--- src/rtl/pad_cond_pkg.sv ---
// pad_cond_pkg
// Shared defaults and helpers for the pad input conditioner.
//   DEF_SYNC_STAGES     : default synchronizer depth (legal 2..4)
//   DEF_DEBOUNCE_CYCLES : default debounce length (0 = bypass)
//   DEF_RESET_LEVEL     : default level loaded at reset
//   cnt_width()         : width of the per-bit debounce counter
package pad_cond_pkg;

    localparam int DEF_SYNC_STAGES     = 2;
    localparam int DEF_DEBOUNCE_CYCLES = 16;
    localparam bit DEF_RESET_LEVEL     = 1'b0;

    // Counter must hold 0..deb; a zero-length debounce still gets a legal
    // one-bit width so that declarations elaborate, even though no counter
    // is built in that case.
    function automatic int cnt_width(input int deb);
        if (deb < 1) begin
            return 1;
        end
        return $clog2(deb + 1);
    endfunction

endpackage

--- src/rtl/pad_debounce_bit.sv ---
// pad_debounce_bit
// Conditions a single asynchronous pad bit: synchronizer chain, debounce
// counter, debounced level and one-cycle edge pulses.
// Ports:
//   clock   : single clock for all state
//   reset_n : asynchronous active-low reset
//   pad_in  : raw pad value, asynchronous to clock
//   level   : debounced, synchronized level
//   rise    : one-cycle pulse the cycle after level goes 0->1
//   fall    : one-cycle pulse the cycle after level goes 1->0
module pad_debounce_bit
    import pad_cond_pkg::*;
#(
    parameter int SYNC_STAGES     = DEF_SYNC_STAGES,
    parameter int DEBOUNCE_CYCLES = DEF_DEBOUNCE_CYCLES,
    parameter bit RESET_LEVEL     = DEF_RESET_LEVEL
) (
    input  logic clock,
    input  logic reset_n,
    input  logic pad_in,
    output logic level,
    output logic rise,
    output logic fall
);

    logic [SYNC_STAGES-1:0] sync_chain;
    logic                   sync;
    logic                   level_p1;

    // Stage 0: metastability chain; only the last flop is used downstream.
    always_ff @(posedge clock or negedge reset_n) begin
        if (!reset_n) begin
            sync_chain <= {SYNC_STAGES{RESET_LEVEL}};
        end else begin
            sync_chain <= {sync_chain[SYNC_STAGES-2:0], pad_in};
        end
    end

    assign sync = sync_chain[SYNC_STAGES-1];

    // Stage 1: debounced level.
    generate
        if (DEBOUNCE_CYCLES == 0) begin : g_bypass
            always_ff @(posedge clock or negedge reset_n) begin
                if (!reset_n) begin
                    level <= RESET_LEVEL;
                end else begin
                    level <= sync;
                end
            end
        end else begin : g_debounce
            localparam int CW = cnt_width(DEBOUNCE_CYCLES);
            // The increment that would land on DEBOUNCE_CYCLES is the one that
            // flips level instead, so the counter never exceeds its range.
            localparam logic [CW-1:0] CNT_LAST = CW'(DEBOUNCE_CYCLES - 1);

            logic [CW-1:0] cnt;

            always_ff @(posedge clock or negedge reset_n) begin
                if (!reset_n) begin
                    cnt   <= '0;
                    level <= RESET_LEVEL;
                end else if (sync == level) begin
                    cnt <= '0;
                end else if (cnt == CNT_LAST) begin
                    cnt   <= '0;
                    level <= ~level;
                end else begin
                    cnt <= cnt + 1'b1;
                end
            end
        end
    endgenerate

    // Stage 2: edge pulses from level versus its delayed copy. The delayed
    // copy resets to the same value as level, so reset never looks like an
    // edge; rise and fall are mutually exclusive by construction.
    always_ff @(posedge clock or negedge reset_n) begin
        if (!reset_n) begin
            level_p1 <= RESET_LEVEL;
            rise     <= 1'b0;
            fall     <= 1'b0;
        end else begin
            level_p1 <= level;
            rise     <= level & ~level_p1;
            fall     <= ~level & level_p1;
        end
    end

endmodule

--- src/rtl/pad_input_conditioner.sv ---
// pad_input_conditioner
// WIDTH independent pad input conditioners with sticky pending flags and
// a single combined interrupt.
// Ports:
//   clock    : single clock for all state
//   reset_n  : asynchronous active-low reset (release used as-is)
//   pad_in   : raw pad values, asynchronous to clock
//   pend_clr : write-one-to-clear for pend bits
//   irq_en   : per-bit interrupt enable
//   level    : debounced, synchronized pad levels
//   rise     : one-cycle pulse per bit on 0->1 of level
//   fall     : one-cycle pulse per bit on 1->0 of level
//   pend     : sticky per-bit event flag, set by rise or fall
//   irq      : registered OR of (pend & irq_en)
module pad_input_conditioner
    import pad_cond_pkg::*;
#(
    parameter int WIDTH           = 1,
    parameter int SYNC_STAGES     = DEF_SYNC_STAGES,
    parameter int DEBOUNCE_CYCLES = DEF_DEBOUNCE_CYCLES,
    parameter bit RESET_LEVEL     = DEF_RESET_LEVEL
) (
    input  logic             clock,
    input  logic             reset_n,
    input  logic [WIDTH-1:0] pad_in,
    input  logic [WIDTH-1:0] pend_clr,
    input  logic [WIDTH-1:0] irq_en,
    output logic [WIDTH-1:0] level,
    output logic [WIDTH-1:0] rise,
    output logic [WIDTH-1:0] fall,
    output logic [WIDTH-1:0] pend,
    output logic             irq
);

    generate
        for (genvar i = 0; i < WIDTH; i++) begin : g_bit
            pad_debounce_bit #(
                .SYNC_STAGES    (SYNC_STAGES),
                .DEBOUNCE_CYCLES(DEBOUNCE_CYCLES),
                .RESET_LEVEL    (RESET_LEVEL)
            ) u_bit (
                .clock  (clock),
                .reset_n(reset_n),
                .pad_in (pad_in[i]),
                .level  (level[i]),
                .rise   (rise[i]),
                .fall   (fall[i])
            );
        end
    endgenerate

    // Stage 3: pending flags; a new event wins over a simultaneous clear.
    always_ff @(posedge clock or negedge reset_n) begin
        if (!reset_n) begin
            pend <= '0;
        end else begin
            pend <= (pend & ~pend_clr) | rise | fall;
        end
    end

    // Stage 4: interrupt, one cycle behind pend / irq_en.
    always_ff @(posedge clock or negedge reset_n) begin
        if (!reset_n) begin
            irq <= 1'b0;
        end else begin
            irq <= |(pend & irq_en);
        end
    end

endmodule

--- config.mk ---
export PLATFORM = ihp-sg13g2
export DESIGN_NAME = pad_input_conditioner
export DESIGN_NICKNAME = d
export VERILOG_FILES = /design/src/rtl/pad_cond_pkg.sv /design/src/rtl/pad_debounce_bit.sv /design/src/rtl/pad_input_conditioner.sv
export SDC_FILE = /design/constraint.sdc
export NUM_CORES = 1
export LEC_CHECK = 0
export ABC_AREA = 1
export BUFFER_PORTS_ARGS = -buffer_cell sg13g2_buf_1
export CAP_MARGIN = 15
export CORE_AREA = 20 20 83 86
export CTS_CLUSTER_SIZE = 5
export DETAILED_ROUTE_END_ITERATION = 16
export DIE_AREA = 0 0 103 106
export GPL_TIMING_DRIVEN = 0
export PLACE_DENSITY = 0.44
export SYNTH_ARGS = -nofsm -noshare
export SYNTH_HDL_FRONTEND = slang
export SYNTH_SLANG_ARGS = --single-unit
--- constraint.sdc ---
create_clock -name clock -period 0.97 [get_ports clock]
set_clock_uncertainty 0.1 [all_clocks]
set_input_delay 0.194 -clock clock [delete_from_list [all_inputs] [get_ports clock]]
set_output_delay 0.194 -clock clock [all_outputs]
set_load 0.03 [all_outputs]
==> results of run 1 <==
logic make-up (layout without fill, tap and decap cells):
logic type | after synthesis | after routing | share of synthesized area, %
AOI/OAI and AO/OA | 3 | 3 | 3.12
xor gates and xnor gates | 1 | 1 | 1.67
buffers and inverters | 7 | 23 | 4.38
DFF | 13 | 13 | 73.1
and+or+nand+nor | 18 | 18 | 17.7
cell usage in the layout (no fill, tap or decap), drive strengths merged:
master,Yosys,layout
a21oi,1,1
buf,0,14
dfrbpq,13,13
dlygate4sd3,0,1
inv,7,8
nand2,2,2
nand3,2,2
nor2,7,7
nor2b,4,4
nor3,3,3
o21ai,2,2
xor2,1,1
flip-flops by register name, indices dropped and copies added (netlist names):
register	flops
g_bit.u_bit.level	1
g_bit.u_bit.sync_chain	2
g_bit.u_bit.rise	1
irq	1
g_bit.u_bit.g_debounce.cnt	5
g_bit.u_bit.fall	1
pend	1
g_bit.u_bit.level_p1	1
routing by layer:
layer	track usage, %	vias up	wire (um)
Metal5	0	-	0
Metal4	0	0	0
Metal3	3.23	0	607
Metal2	4.32	132	609
Metal1	-	173	-
final cells by class:
cell class / count / area (um^2)
repair buffers: 12 / 96.2
clock buffers: 3 / 27.2
multi-input cells: 22 / 196
fillers: 259 / 2770
flip-flops and latches: 13 / 637
clock inverters: 1 / 5.44
inverters: 7 / 38.1
power breakdown:
part	internal (W)	switching [W]	total, W
clock	0.0000653	0.000109	0.000174
sequential	0.000729	0.00000523	0.000734
combinational	0.0000120	0.0000155	0.0000275
stage by stage:
step	hold slack, ns	util [%]	setup WS, ns	power, W	cell area (um^2)
6_report	0.0551	26.5	0.0728	0.000935	1000
5_1_grt	0.0411	26.5	0.00618	0.000967	1000
4_1_cts	0.0546	26.5	0.0491	0.000944	1000
3_5_place_dp	0.0877	25.2	0.170	0.000775	951
3_3_place_gp	0.0852	24.8	0.139	0.000772	936
2_1_floorplan	0.0836	-	0.178	0.000760	871
final timing paths:
check	from	endpoint	slack, ns	depth (start not counted)
max	g_bit[0].u_bit.level	level	0.07	1
min	irq_en	irq	0.06	3
max reg2reg	g_bit[0].u_bit.g_debounce.cnt[0]	g_bit[0].u_bit.g_debounce.cnt[3]	0.16	3
min reg2reg	g_bit[0].u_bit.sync_chain[0]	g_bit[0].u_bit.sync_chain[1]	0.11	0
max in group asynchronous	reset_n	g_bit[0].u_bit.fall	0.39	2
min in group asynchronous	reset_n	g_bit[0].u_bit.level	0.28	2
timing repair:
action                                  4_1_cts  5_1_grt
hold buffers                                  1        0
endpoints found under the hold margin         1        0
endpoints found under the setup margin        0        0
==> flow_metrics.py, run 1 <==
metrics = {
    "worst_setup_path": {
        "path_buf_inv": 1,
        "required_ns": 0.68,
        "cp_max_fo": 6,
        "worstSetupPathType": "reg -> out",
        "crit_slowest_cell": "dfrbpq_1",
        "crit_chain": "buf_1",
        "cp_top_family": "flip-flops",
        "cp-end-kind": "output pin",
        "critical_path_arrival_ns": 0.60,
        "max_stage_delay_ns": 0.25,
        "critPathLaunchType": "flip-flop",
    },
    "routing": {
        "drt-vias-per-instance": 5.26,
        "wl_per_cell_um": 21.0,
        "ant_nets": 0,
        "wl_um": 1220,
        "drc": 0,
        "dr.pass1.iters": 2,
        "dr_total_vias": 305,
        "drt-initial-drc-count": 8,
    },
    "sta": {
        "finalCriticalPeriod_ns": 0.897,
        "setup-tns-final_ns": 0,
        "finalCritPeriodShare_pct": 92.5,
        "setup_viol": 0,
        "slew_viol_final": 0,
        "fmax_mhz": 1110,
        "drv_fanout": 0,
        "hold_viol_final": 0,
        "rsz0062_at_grt": "false",
        "worst_pin_slew_ns": 0.234,
        "maxSlewHeadroom_pct": 90.7,
    },
    "synth": {
        "syn_area_um2": 871,
        "synthCells": 42,
        "synth-seq-cells": 13,
        "yosys-top-cells-count": "13 x dfrbpq_1, 7 x inv_1, 7 x nor2_1",
        "synth_area_leaders": "dfrbpq_1 73%, nor2_1 5.8%, inv_1 4.4%",
        "avgSynthCellArea_um2": 20.7,
        "yosysTopAreaCellShare_pct": 73.1,
        "synth_top_area_cell": "dfrbpq_1",
        "ys_seq_area_share_pct": 73.1,
        "synth_ff_type": "dfrbpq_1",
        "syn_nets": 47,
        "synth.distinct_cells": 11,
        "yosysWarnings": 1,
        "yosysMostFrequentCell": "dfrbpq_1",
    },
    "floorplan": {
        "die_area_mm2": 0.0109,
        "die_h_um": 106,
        "ios": 10,
        "rows": 16,
        "start_util_pct": 23.1,
        "nWellTaps": 0,
        "core_area_mm2": 0.00377,
        "die_w_um": 103,
    },
    "place": {
        "dp.final_hpwl_um": 940,
        "dp_cells": 53,
        "numPortBuffers": 9,
        "routabilityCongestion": 0.487,
    },
    "finish": {
        "drive_above_1_share_pct": 6.90,
        "area_growth_pct": 14.8,
        "diodes": 0,
        "nets": 64,
        "instances_no_fill": 58,
    },
    "hold_path": {
        "hp-class": "in -> reg",
    },
    "global_route": {
        "grt_pass1_vias": 330,
        "grt_pass1_wl_um": 2020,
        "antenna_found_initial": 0,
        "grt_start_max_net_pins": 9,
        "track_usage_pct": 1.85,
        "grt-ovfl-total": 0,
    },
    "clocking": {
        "path_clk_slew_ns": 0.07,
        "clock_sinks": 13,
        "root_buffer": "buf_2",
        "cts_buffers": 3,
        "htreeDepth": 1,
        "post-cts-setup-buffers": 0,
        "clk_latency_ns": 0.17,
        "cts_tree": "done",
        "post_cts_resized": 0,
        "cts_buffer_depth": 2,
    },
    "power": {
        "powerDensity_mw_per_mm2": 936,
        "irDropWorstVdd_mv": 4.31,
        "p_leak_nw": 175,
    },
    "outcome": {
        "outcome": "finished clean",
    },
    "job": {
        "drv_cap": 0,
    },
}
Power figures use the tool's default switching activity.
==> inputs of run 2 (changes only) <==
Settings changed: PLACE_DENSITY 0.44 to 0.45, SYNTH_HIERARCHICAL set to 1.
==> flow_metrics.py, run 2 <==
metrics = {
    "outcome": {
        "outcome": "finished clean",
    },
    "finish": {
        "layout_commonest_cell": "dfrbpq_1",
        "multi_input_area_um2": 212,
        "drive_above_1_share_pct": 13.6,
        "top_register": "g_bit.u_bit/g_debounce.cnt",
        "largest_reg_flops": 5,
        "layout_common_cells": "13 x dfrbpq_1, 11 x buf_1, 7 x inv_1",
        "area_growth_pct": 14.5,
        "reg_top3": "g_bit.u_bit/g_debounce.cnt x5, g_bit.u_bit/sync_chain x2",
        "diodes": 0,
        "regArea_um2": 637,
        "fillers": 257,
        "nets": 65,
    },
    "floorplan": {
        "core_area_mm2": 0.00377,
        "die_area_mm2": 0.0109,
        "die_h_um": 106,
        "start_util_pct": 23.6,
        "nWellTaps": 0,
        "rows": 16,
        "ios": 10,
        "die_w_um": 103,
    },
    "routing": {
        "metal2Wirelength_um": 536,
        "top_layer": "Metal3",
        "dr.pass1.iters": 2,
        "ant_nets": 0,
        "dr_total_vias": 287,
        "metal3_length_um": 575,
        "drt-vias-per-instance": 4.86,
        "drc": 0,
        "wl_um": 1110,
        "wl_per_cell_um": 18.8,
        "drt-initial-drc-count": 13,
        "wl_metal4_um": 0,
    },
    "global_route": {
        "track_usage_pct": 1.67,
        "grt_pass1_vias": 304,
        "antenna_found_initial": 0,
        "grt_pass1_wl_um": 1820,
        "grt_start_max_net_pins": 9,
        "grt-ovfl-total": 0,
    },
    "power": {
        "irDropWorstVdd_mv": 3.02,
        "design_power_total_w": 0.000928,
        "p_leak_nw": 175,
        "powerDensity_mw_per_mm2": 912,
    },
    "worst_setup_path": {
        "path_buf_inv": 1,
        "cp_max_fo": 6,
        "crit_chain": "buf_1",
        "cp-end-kind": "output pin",
        "required_ns": 0.68,
        "cp_top_family": "flip-flops",
        "max_stage_delay_ns": 0.24,
        "critPathLaunchType": "flip-flop",
        "critical_path_arrival_ns": 0.59,
        "worstSetupPathType": "reg -> out",
        "crit_slowest_cell": "dfrbpq_1",
    },
    "synth": {
        "yosys-top-cells-count": "13 x dfrbpq_1, 6 x inv_1, 6 x nor2_1",
        "synth_ff_type": "dfrbpq_1",
        "yosysWarnings": 4,
        "synth_area_leaders": "dfrbpq_1 72%, nor2_1 4.9%, nor2b_1 4.1%",
        "syn_nets": 48,
        "synth-seq-cells": 13,
        "synth_top_area_cell": "dfrbpq_1",
        "synth.distinct_cells": 14,
        "yosysMostFrequentCell": "dfrbpq_1",
        "syn_area_um2": 889,
        "avgSynthCellArea_um2": 20.7,
        "yosysTopAreaCellShare_pct": 71.6,
        "synthCells": 43,
        "ys_seq_area_share_pct": 71.6,
    },
    "clocking": {
        "post-cts-setup-buffers": 0,
        "cts_tree": "done",
        "cts_buffer_depth": 2,
        "clk_latency_ns": 0.17,
        "cts_buffers": 3,
        "htreeDepth": 1,
        "clock_sinks": 13,
        "root_buffer": "buf_2",
        "path_clk_slew_ns": 0.07,
    },
    "sta": {
        "worst_pin_slew_ns": 0.225,
        "fmax_mhz": 1140,
        "setup-tns-final_ns": 0,
        "whs_ns": 0.0706,
        "rsz0062_at_grt": "false",
        "maxSlewHeadroom_pct": 91.0,
        "hold_viol_final": 0,
        "finalCritPeriodShare_pct": 90.8,
        "slew_viol_final": 0,
        "drv_fanout": 0,
        "setup_viol": 0,
        "finalCriticalPeriod_ns": 0.881,
    },
    "hold_path": {
        "hp-class": "in -> reg",
    },
    "place": {
        "routabilityCongestion": 0.477,
        "dp.final_hpwl_um": 899,
        "numPortBuffers": 9,
    },
    "job": {
        "drv_cap": 0,
    },
}
==> run 2: final cells by class <==
type                            instances  share of cell area (%)
Clock inverter                          1                   0.535
Clock buffer                            3                    2.67
Inverter                                7                    3.92
Sequential cell                        13                    62.6
Multi-Input combinational cell         23                    20.9
Timing Repair Buffer                   12                    9.45
==> run 2: kinds of logic (layout without fill, tap and decap cells) <==
| family | count (synthesis) | after routing | share of synthesized area [%] |
|---|---|---|---|
| flops | 13 | 13 | 71.6 |
| simple gates | 20 | 20 | 20.2 |
| xor+xnor | 1 | 1 | 1.63 |
| compound gates | 2 | 2 | 2.04 |
| buf+inv | 7 | 23 | 4.49 |
==> run 2: what timing repair did <==
| item | 4_1_cts | 5_1_grt |
|---|---|---|
| hold buffers | 1 | 0 |
| resized for setup | 0 | 0 |
| hold endpoints to repair | 1 | 0 |
==> run 2: worst paths after layout <==
path	to	from	slack [ns]	cells after the start
max reg2reg	g_bit[0].u_bit/g_debounce.cnt[2]	g_bit[0].u_bit/level	0.17	3
min reg2reg	g_bit[0].u_bit/sync_chain[1]	g_bit[0].u_bit/sync_chain[0]	0.11	0
min	irq	irq_en	0.07	3
min in group asynchronous	g_bit[0].u_bit/level	reset_n	0.27	2
max	level	g_bit[0].u_bit/level	0.09	1
max in group asynchronous	g_bit[0].u_bit/g_debounce.cnt[1]	reset_n	0.39	2
==> run 2: power breakdown <==
part | switching, W | internal [W] | total (W)
Clock | 0.000100 | 0.0000652 | 0.000166
Combinational | 0.0000157 | 0.0000124 | 0.0000281
Sequential | 0.00000496 | 0.000729 | 0.000734
Total | 0.000121 | 0.000807 | 0.000928
==> run 2: routing by layer <==
| metal | global-route usage [%] | vias to the layer above |
|---|---|---|
| Metal3 | 3.06 | 0 |
| Metal5 | 0 | - |
| Metal1 | - | 175 |
| Metal2 | 3.68 | 112 |
| Metal4 | 0 | 0 |
==> run 2: through the flow <==
step                setup WS (ns)  util [%]  cells  instance area (um^2)
detailed placement          0.169      25.7     54                   969
global placement            0.144      25.3     52                   954
CTS                        0.0705      27.0     59                  1020
floorplan                   0.178         -     43                   889
global route               0.0373      27.0     59                  1020
finish                     0.0890      27.0     59                  1020
==> run 2: worst min-delay path, stage by stage <==
cell     delay, ns
buf_1         0.05
nand2_1       0.04
inv_1         0.02
==> inputs of run 3 (changes only) <==
Settings changed: ABC_AREA 1 to 0, CORE_AREA 20 20 83 86 to 18 18 81 84, DIE_AREA 0 0 103 106 to 0 0 99 102, PLACE_DENSITY 0.45 to 0.44.
==> flow_metrics.py, run 3 <==
metrics = {
    "worst_setup_path": {
        "crit_chain": "buf_1",
        "rr_endpoint": "g_bit[0].u_bit/level",
        "required_ns": 0.68,
        "cp-end-kind": "output pin",
        "critPathLaunchType": "flip-flop",
        "path_buf_inv": 1,
        "critical_path_arrival_ns": 0.60,
        "timing.rr.start": "g_bit[0].u_bit/g_debounce.cnt[0]",
        "max_stage_delay_ns": 0.25,
        "critical_path_cell_count": 1,
        "cp_top_family": "flip-flops",
        "reg2reg_depth": 3,
        "crit_slowest_cell": "dfrbpq_1",
        "worstSetupPathType": "reg -> out",
        "ff2ff_setup_slack_ns": 0.10,
        "cp_max_fo": 6,
    },
    "finish": {
        "area_growth_pct": 15.2,
        "instances_no_fill": 50,
        "regArea_um2": 637,
        "diodes": 0,
        "nets": 56,
        "postLayoutCellArea_um2": 978,
        "layout_commonest_cell": "dfrbpq_1",
        "layout_common_cells": "13 x dfrbpq_1, 11 x buf_1, 5 x nor2_1",
        "fillers": 280,
        "multi_input_area_um2": 205,
        "drive_above_1_share_pct": 10.0,
        "top_register": "g_bit.u_bit/g_debounce.cnt",
        "largest_reg_flops": 5,
        "reg_top3": "g_bit.u_bit/g_debounce.cnt x5, g_bit.u_bit/sync_chain x2",
    },
    "power": {
        "p_sw_share_pct": 13.7,
        "p_seq_share_pct": 78.8,
        "pwr-share-comb_pct": 2.8,
        "powerDensity_mw_per_mm2": 957,
        "switching_power_w": 0.000129,
        "p_leak_nw": 192,
        "power_frac_clock_pct": 18.4,
        "intPower_w": 0.000807,
        "irDropWorstVdd_mv": 2.23,
    },
    "hold_path": {
        "hp-class": "in -> reg",
        "whs_path_depth": 2,
        "hold_path.startpoint": "pend_clr",
        "min_to": "pend",
    },
    "routing": {
        "wl_per_cell_um": 22.3,
        "ant_nets": 0,
        "drt-vias-per-instance": 5.32,
        "dr.pass1.iters": 3,
        "wl_um": 1110,
        "drt-initial-drc-count": 4,
        "dr_total_vias": 266,
        "drc": 0,
    },
    "synth": {
        "yosysMostFrequentCell": "dfrbpq_1",
        "yosysTopAreaCellShare_pct": 75.0,
        "synth_ff_type": "dfrbpq_1",
        "synthCells": 34,
        "yosysWarnings": 4,
        "syn_area_um2": 849,
        "synth-seq-cells": 13,
        "synth.distinct_cells": 13,
        "ys_seq_area_share_pct": 75.0,
        "synth_top_area_cell": "dfrbpq_1",
        "yosys-top-cells-count": "13 x dfrbpq_1, 5 x nor2_1, 3 x nor2b_1",
        "synth_area_leaders": "dfrbpq_1 75%, nor2_1 4.3%, xnor2_1 3.4%",
        "syn_nets": 39,
        "avgSynthCellArea_um2": 25.0,
    },
    "outcome": {
        "outcome": "finished clean",
    },
    "global_route": {
        "use_metal2_pct": 3.20,
        "antenna_found_initial": 0,
        "grt_pass1_vias": 295,
        "metal3_usage_pct": 3.86,
        "track_usage_pct": 1.79,
        "grt_pass1_wl_um": 1770,
        "busiest_layer": "Metal3",
        "use_metal4_pct": 0,
        "grt-ovfl-total": 0,
        "grt_start_max_net_pins": 9,
    },
    "floorplan": {
        "nWellTaps": 0,
        "core_area_mm2": 0.00401,
        "die_h_um": 102,
        "die_w_um": 99,
        "rows": 17,
        "die_area_mm2": 0.0101,
        "ios": 10,
        "start_util_pct": 21.2,
    },
    "sta": {
        "setup_viol": 0,
        "hold_viol_final": 0,
        "setup-tns-final_ns": 0,
        "fmax_mhz": 1120,
        "drv_fanout": 0,
        "worst_pin_slew_ns": 0.227,
        "slew_viol_final": 0,
        "finalCritPeriodShare_pct": 91.9,
        "rsz0062_at_grt": "false",
        "maxSlewHeadroom_pct": 91.0,
        "finalCriticalPeriod_ns": 0.891,
        "final.setup.worst_slack_ns": 0.0786,
    },
    "place": {
        "place_area_um2": 929,
        "numPortBuffers": 9,
        "pre_cts_ws_ns": 0.118,
        "dp.final_hpwl_um": 835,
        "dp_cells": 45,
        "routabilityCongestion": 0.460,
    },
    "clocking": {
        "ctsHoldBuffers": 1,
        "cts_tree": "done",
        "post_cts_resized": 0,
        "post-cts-setup-buffers": 0,
        "htreeDepth": 1,
        "clk_latency_ns": 0.17,
        "path_clk_slew_ns": 0.08,
        "cts_buffers": 3,
        "cts_buffer_depth": 2,
        "root_buffer": "buf_2",
        "clock_sinks": 13,
    },
    "job": {
        "drv_cap": 0,
    },
}
-- run 3: changes by cell type after synthesis, sizes merged, moves of 2 or more --
cell | previous run | this run
inv | 7 | 1
nand2 | 4 | 1
nor3 | 3 | 0
and2 | 0 | 2
xnor2 | 0 | 2
-- run 3: kinds of logic (layout without fill, tap and decap cells) --
family	Yosys count	count (layout)	share of synthesized area [%]
AND/OR/NAND/NOR	14	14	14.1
flip-flops	13	13	75.0
XOR/XNOR	4	4	6.84
AO/OA/AOI/OAI	1	1	1.07
multiplexers	1	1	2.14
buffers and inverters	1	17	0.855
-- run 3: worst max path at each step --
stage / from / endpoint / slack [ns]
global route: g_bit[0].u_bit/level / level / 0.03
finish: g_bit[0].u_bit/level / level / 0.08
floorplan: g_bit[0].u_bit/level / g_bit[0].u_bit/g_debounce.cnt[4] / 0.15
CTS: g_bit[0].u_bit/level / level / 0.06
detailed placement: g_bit[0].u_bit/g_debounce.cnt[0] / g_bit[0].u_bit/level / 0.12
global placement: g_bit[0].u_bit/g_debounce.cnt[0] / g_bit[0].u_bit/level / 0.13
-- run 3: stage by stage --
stage          hold slack (ns)  utilization [%]  total power, W
2_1_floorplan           0.0836                -        0.000762
3_3_place_gp            0.0841             22.8        0.000774
3_5_place_dp            0.0842             23.2        0.000777
4_1_cts                 0.0558             24.4        0.000943
5_1_grt                 0.0483             24.4        0.000964
6_report                0.0623             24.4        0.000936
-- run 3: layout make-up --
type / instances / area share, %
Timing Repair Buffer: 12 / 9.83
Multi-Input combinational cell: 20 / 21.0
Inverter: 1 / 0.742
Clock inverter: 1 / 0.557
Sequential cell: 13 / 65.1
Clock buffer: 3 / 2.78
-- run 3: power groups by stage --
stage	Clock, W	Combinational, W	Sequential [W]
CTS	0.000180	0.0000262	0.000737
global placement	0	0.0000215	0.000753
detailed placement	0	0.0000242	0.000753
global route	0.000198	0.0000298	0.000737
floorplan	0	0.00000989	0.000752
finish	0.000173	0.0000258	0.000738
-- run 3: routing by layer --
metal / routed length, um / part of all wire [%] / vias to the layer above
Metal1: - / - / 150
Metal2: 484 / 43 / 114
Metal3: 626 / 56 / 2
Metal4: 2 / 0.18 / 0
Metal5: 0 / 0 / -
